### src/rtl/detector.sv
// detector: HC-SR04 style trigger generator and echo pulse-width timer.
module detector #(
    parameter int TRIG_CYCLES    = 10,
    parameter int TIMEOUT_CYCLES = 65535
) (
    input  logic        clk,
    input  logic        rst,
    input  logic        ask_echo,
    input  logic        echo,
    output logic        valid,
    output logic        trig,
    output logic [15:0] echo_time
);
    typedef enum logic [1:0] {IDLE, TRIG, WAIT, MEASURE} state_t;
    localparam logic [15:0] TRIG_LAST = 16'(TRIG_CYCLES - 1);
    localparam logic [15:0] WAIT_LAST = 16'(TIMEOUT_CYCLES - 1);
    state_t state, state_n;
    logic [2:0] ask_s, echo_s, warm;
    logic [15:0] cnt, cnt_n;
    logic fin, done, ask_rise, echo_rise;
    // warm keeps the zeroed synchronizers from faking a request edge right after reset
    assign ask_rise = warm[2] & ask_s[1] & ~ask_s[2];
    assign echo_rise = echo_s[1] & ~echo_s[2];
    always_ff @(posedge clk) begin
        if (rst) begin
            ask_s <= '0;
            echo_s <= '0;
            warm <= '0;
            state <= IDLE;
            cnt <= '0;
            fin <= 1'b0;
            trig <= 1'b0;
            valid <= 1'b0;
            echo_time <= '0;
        end else begin
            ask_s <= {ask_s[1:0], ask_echo};
            echo_s <= {echo_s[1:0], echo};
            warm <= {warm[1:0], 1'b1};
            state <= state_n;
            cnt <= cnt_n;
            fin <= done;
            trig <= (state == TRIG);
            valid <= fin | (valid & (state != TRIG));
            echo_time <= fin ? cnt : echo_time;
        end
    end
    always_comb begin
        state_n = state;
        cnt_n = cnt;
        done = 1'b0;
        case (state)
            IDLE: begin
                if (ask_rise && !fin) begin
                    state_n = TRIG;
                    cnt_n = '0;
                end
            end
            TRIG: begin
                state_n = (cnt == TRIG_LAST) ? WAIT : TRIG;
                cnt_n = (cnt == TRIG_LAST) ? 16'd0 : cnt + 16'd1;
            end
            WAIT: begin
                if (echo_rise) begin
                    state_n = MEASURE;
                    cnt_n = 16'd1;
                end else if (cnt == WAIT_LAST) begin
                    state_n = IDLE;
                    cnt_n = 16'hFFFF;
                    done = 1'b1;
                end else begin
                    cnt_n = cnt + 16'd1;
                end
            end
            MEASURE: begin
                if (!echo_s[1] || &cnt) begin
                    state_n = IDLE;
                    done = 1'b1;
                end else begin
                    cnt_n = cnt + 16'd1;
                end
            end
            default: state_n = IDLE;
        endcase
    end
endmodule

### config.mk
export PLATFORM = asap7
export DESIGN_NAME = detector
export DESIGN_NICKNAME = d
export VERILOG_FILES = /design/src/rtl/detector.sv
export SDC_FILE = /design/constraint.sdc
export NUM_CORES = 1
export LEC_CHECK = 0
export ABC_CLOCK_PERIOD_IN_PS = 540
export BUFFER_PORTS_ARGS = -buffer_cell BUFx2_ASAP7_75t_R
export CORE_MARGIN = 1.5
export CORE_UTILIZATION = 55
export CORNER = WC
export CTS_BUF_LIST = BUFx2_ASAP7_75t_R
export DETAILED_ROUTE_END_ITERATION = 8
export PLACE_DENSITY = 0.87
export SYNTH_ARGS = -nofsm -noshare
export SYNTH_HDL_FRONTEND = slang
export SYNTH_SLANG_ARGS = --single-unit
export TNS_END_PERCENT = 5
### constraint.sdc
# times in ps, capacitances in fF
create_clock -name clk -period 540 [get_ports clk]
set_clock_uncertainty 10 [all_clocks]
set_input_delay 162 -clock clk [delete_from_list [all_inputs] [get_ports clk]]
set_output_delay 162 -clock clk [all_outputs]
set_load 0.5 [all_outputs]
==> metrics.txt <==
post-synth top area cell=DFFHQNx1; Max VDD drop=1235 µV; drt first-iter violations=80; crit path DAT=548 ps; P_leak=457.7 nW; Clock Path Buffers=2; H-tree levels=2; ratio of cells with drive above 1 in the final layout=0.3569; Post-CTS Setup Inserts=0; TritonCTS clock tree=built; Antenna Cells=0; Worst Path Required=592 ps; multi-input logic area=14.19 µm²; top post-synthesis cells by area=DFFHQNx1 (43%), OA211x2 (8.2%), BUFx2 (6.5%); clock network power share=0.245; Synth top cells by count=DFFHQNx1 (46), INVx1 (38), BUFx2 (28); Synth Register Bits=46; Ys Warns=1; FFs w/ async S/R, synth=0; FMAX=2015 MHz; Nets=272; switching power share of the total=0.2824; Post-CTS Hold Buffers=0; kind of critical path=reg -> reg; IO Count=22; Slew headroom=0.4279; period utilization=0.9191; initial core utilization=0.5747; all-layer global routing usage=0.05855; later-pin clock latency in the skew report=83 ps; Routed WL=509 µm; hold_ws=61.59 ps; CTS Sinks=46; status=completed; full die area=111.5 µm²; clock buffer count from CTS=5; P&R area growth vs syn=8.623%; core area=54.72 µm²; sum of negative setup slack=0 ps; placer congestion estimate=0.5203; M3 WL=248 µm; most frequent cell after synthesis=DFFHQNx1; endpoints failing setup=0; Slew Viols, Final=0; RSZ-0062 raised after global routing=false; Compound-Gate Fraction of Synth Area=0.1674; XOR/XNOR Fraction of Synth Area=0.01530; top cell type's share of synthesized area=0.4265; Sw Pwr=0.00003898 W; Resize count post-CTS=0; Netlist cell types=28; Slew @ Worst Pin=183.1 ps; largest net degree at the start of global routing=22; worst hold path type=reg -> reg; # fillers=281; Std-Cell Rows=27; Worst Setup End Kind=register; routed vias/inst=6.560; Synth Cell Area=31.45 µm²; Sequential Area=13.41 µm²; via count=2119; worst-path fanout max=9; MaxCap Viol Count=0; largest family of logic cells by synthesized area=simple AND/OR/NAND/NOR gates; HPWL Detailed=396.6 µm; Synth Flop Type=DFFHQNx1; Hold Fails Final Rpt=0; total internal power=0.00009860 W; cell count after synthesis=252; adder-cell area share of the yosys netlist=0; Cell Pwr Density=4041 nW/µm²; Buffers on Ports=21; fin util=0.6243; first-pass GRT wire length=858 µm; min Tclk post-route=496.3 ps; sequential-to-total area share from yosys stat=0.4265; Gate power share=0.147; Wirelength per Cell=1.576 µm; M4 wire len=53 µm; M2 WL=199 µm; Simple-Gate Fraction of Synth Area=0.2684; crit start category=register; vias in the first global route=1965; die width=10.56 µm; Synth Net Count=256; grt total ovfl=0; antenna-violating nets left=0; CTS root buf=BUFx2; Die H=10.56 µm; sequential power share=0.608; total iterations of the first detailed-routing run=3; CTS clk-pin slew, worst paths=64 ps; drt drc=0; syn avg cell area=0.1248 µm²
worst max-delay path, stage by stage (launching register included):
cell and delay [ps]:
DFFHQNx1 113, OR4x1 78, OR4x1 65, AOI211x1 29, BUFx2 56, OR4x1 46
OR2x2 38, AND3x2 40
layout by cell type, fill, tap and decap left out:
| cell type | Yosys | final |
|---|---|---|
| DFFHQNx1 | 46 | 46 |
| BUFx2 | 28 | 43 |
| INVx1 | 38 | 38 |
| OA211x2 | 22 | 22 |
| NAND2x1 | 20 | 20 |
| OR4x1 | 16 | 16 |
| NOR2x1 | 11 | 11 |
| OR3x1 | 10 | 10 |
| AND2x2 | 9 | 9 |
| AND3x1 | 7 | 7 |
| AO21x1 | 6 | 6 |
| OR2x2 | 6 | 6 |
| AND4x1 | 5 | 5 |
| AND3x2 | 5 | 5 |
| OA21x2 | 3 | 3 |
| AO32x1 | 3 | 3 |
| OAI21x1 | 3 | 3 |
| OAI22x1 | 2 | 2 |
| OA22x2 | 2 | 2 |
| XNOR2x2 | 2 | 2 |
| INVx2 | 0 | 2 |
| AOI211x1 | 1 | 1 |
| AO221x1 | 1 | 1 |
| NOR3x1 | 1 | 1 |
| AOI22x1 | 1 | 1 |
| OR5x1 | 1 | 1 |
| AOI21x1 | 1 | 1 |
| XOR2x2 | 1 | 1 |
| INVx3 | 0 | 1 |
registers in the layout, indices dropped and copies added (netlist names):
register   count
ask_s          3
cnt           16
echo_s         3
echo_time     16
fin            1
state          2
trig           1
valid          1
warm           3
path summary, 6_finish.rpt:
kind,from,to,slack [ps],depth (start not counted)
min,ask_s[0],ask_s[1],62,1
max reg2reg,cnt[10],cnt[8],44,7
min reg2reg,ask_s[0],ask_s[1],62,1
max,cnt[10],cnt[8],44,7
kinds of logic (layout without fill, tap and decap cells):
family | after synthesis | after routing
simple gates | 91 | 91
buf+inv | 67 | 84
flops | 46 | 46
compound gates | 45 | 45
xor+xnor | 3 | 3
cell type report:
type | count | area share
clock buffers | 5 | 0.01067
clock inverters | 3 | 0.005548
inverters | 38 | 0.04866
multi-input cells | 139 | 0.4153
flip-flops and latches | 46 | 0.3927
well taps | 54 | 0.04609
repair buffers | 38 | 0.08109
through the flow:
step	cells	worst slack (ps)	instance area, µm²	power, W
after floorplan	252	1.705	31.45	0.0001065
after global placement	315	64.52	33.61	0.0001071
after detailed placement	315	58.04	33.61	0.0001076
after CTS	323	47.42	34.16	0.0001382
after global routing	323	27.41	34.16	0.0001419
final	323	43.70	34.16	0.0001380
metal layers:
metal	GRT usage	vias to the layer above	part of all wire
M6	0	0	0
M5	0.01313	0	0.016
M2	0.1272	1105	0.39
M7	0	-	0
M3	0.1181	132	0.49
M4	0.02504	13	0.10
M1	-	869	-
power groups by stage:
stage	Combinational [W]	Clock [W]	Sequential, W
after floorplan	0.0000202	0	0.0000863
after global placement	0.0000198	0	0.0000873
after detailed placement	0.0000203	0	0.0000873
after CTS	0.0000203	0.0000341	0.0000839
after global routing	0.0000214	0.0000364	0.0000842
final	0.0000203	0.0000338	0.0000839
Power figures use the tool's default switching activity.
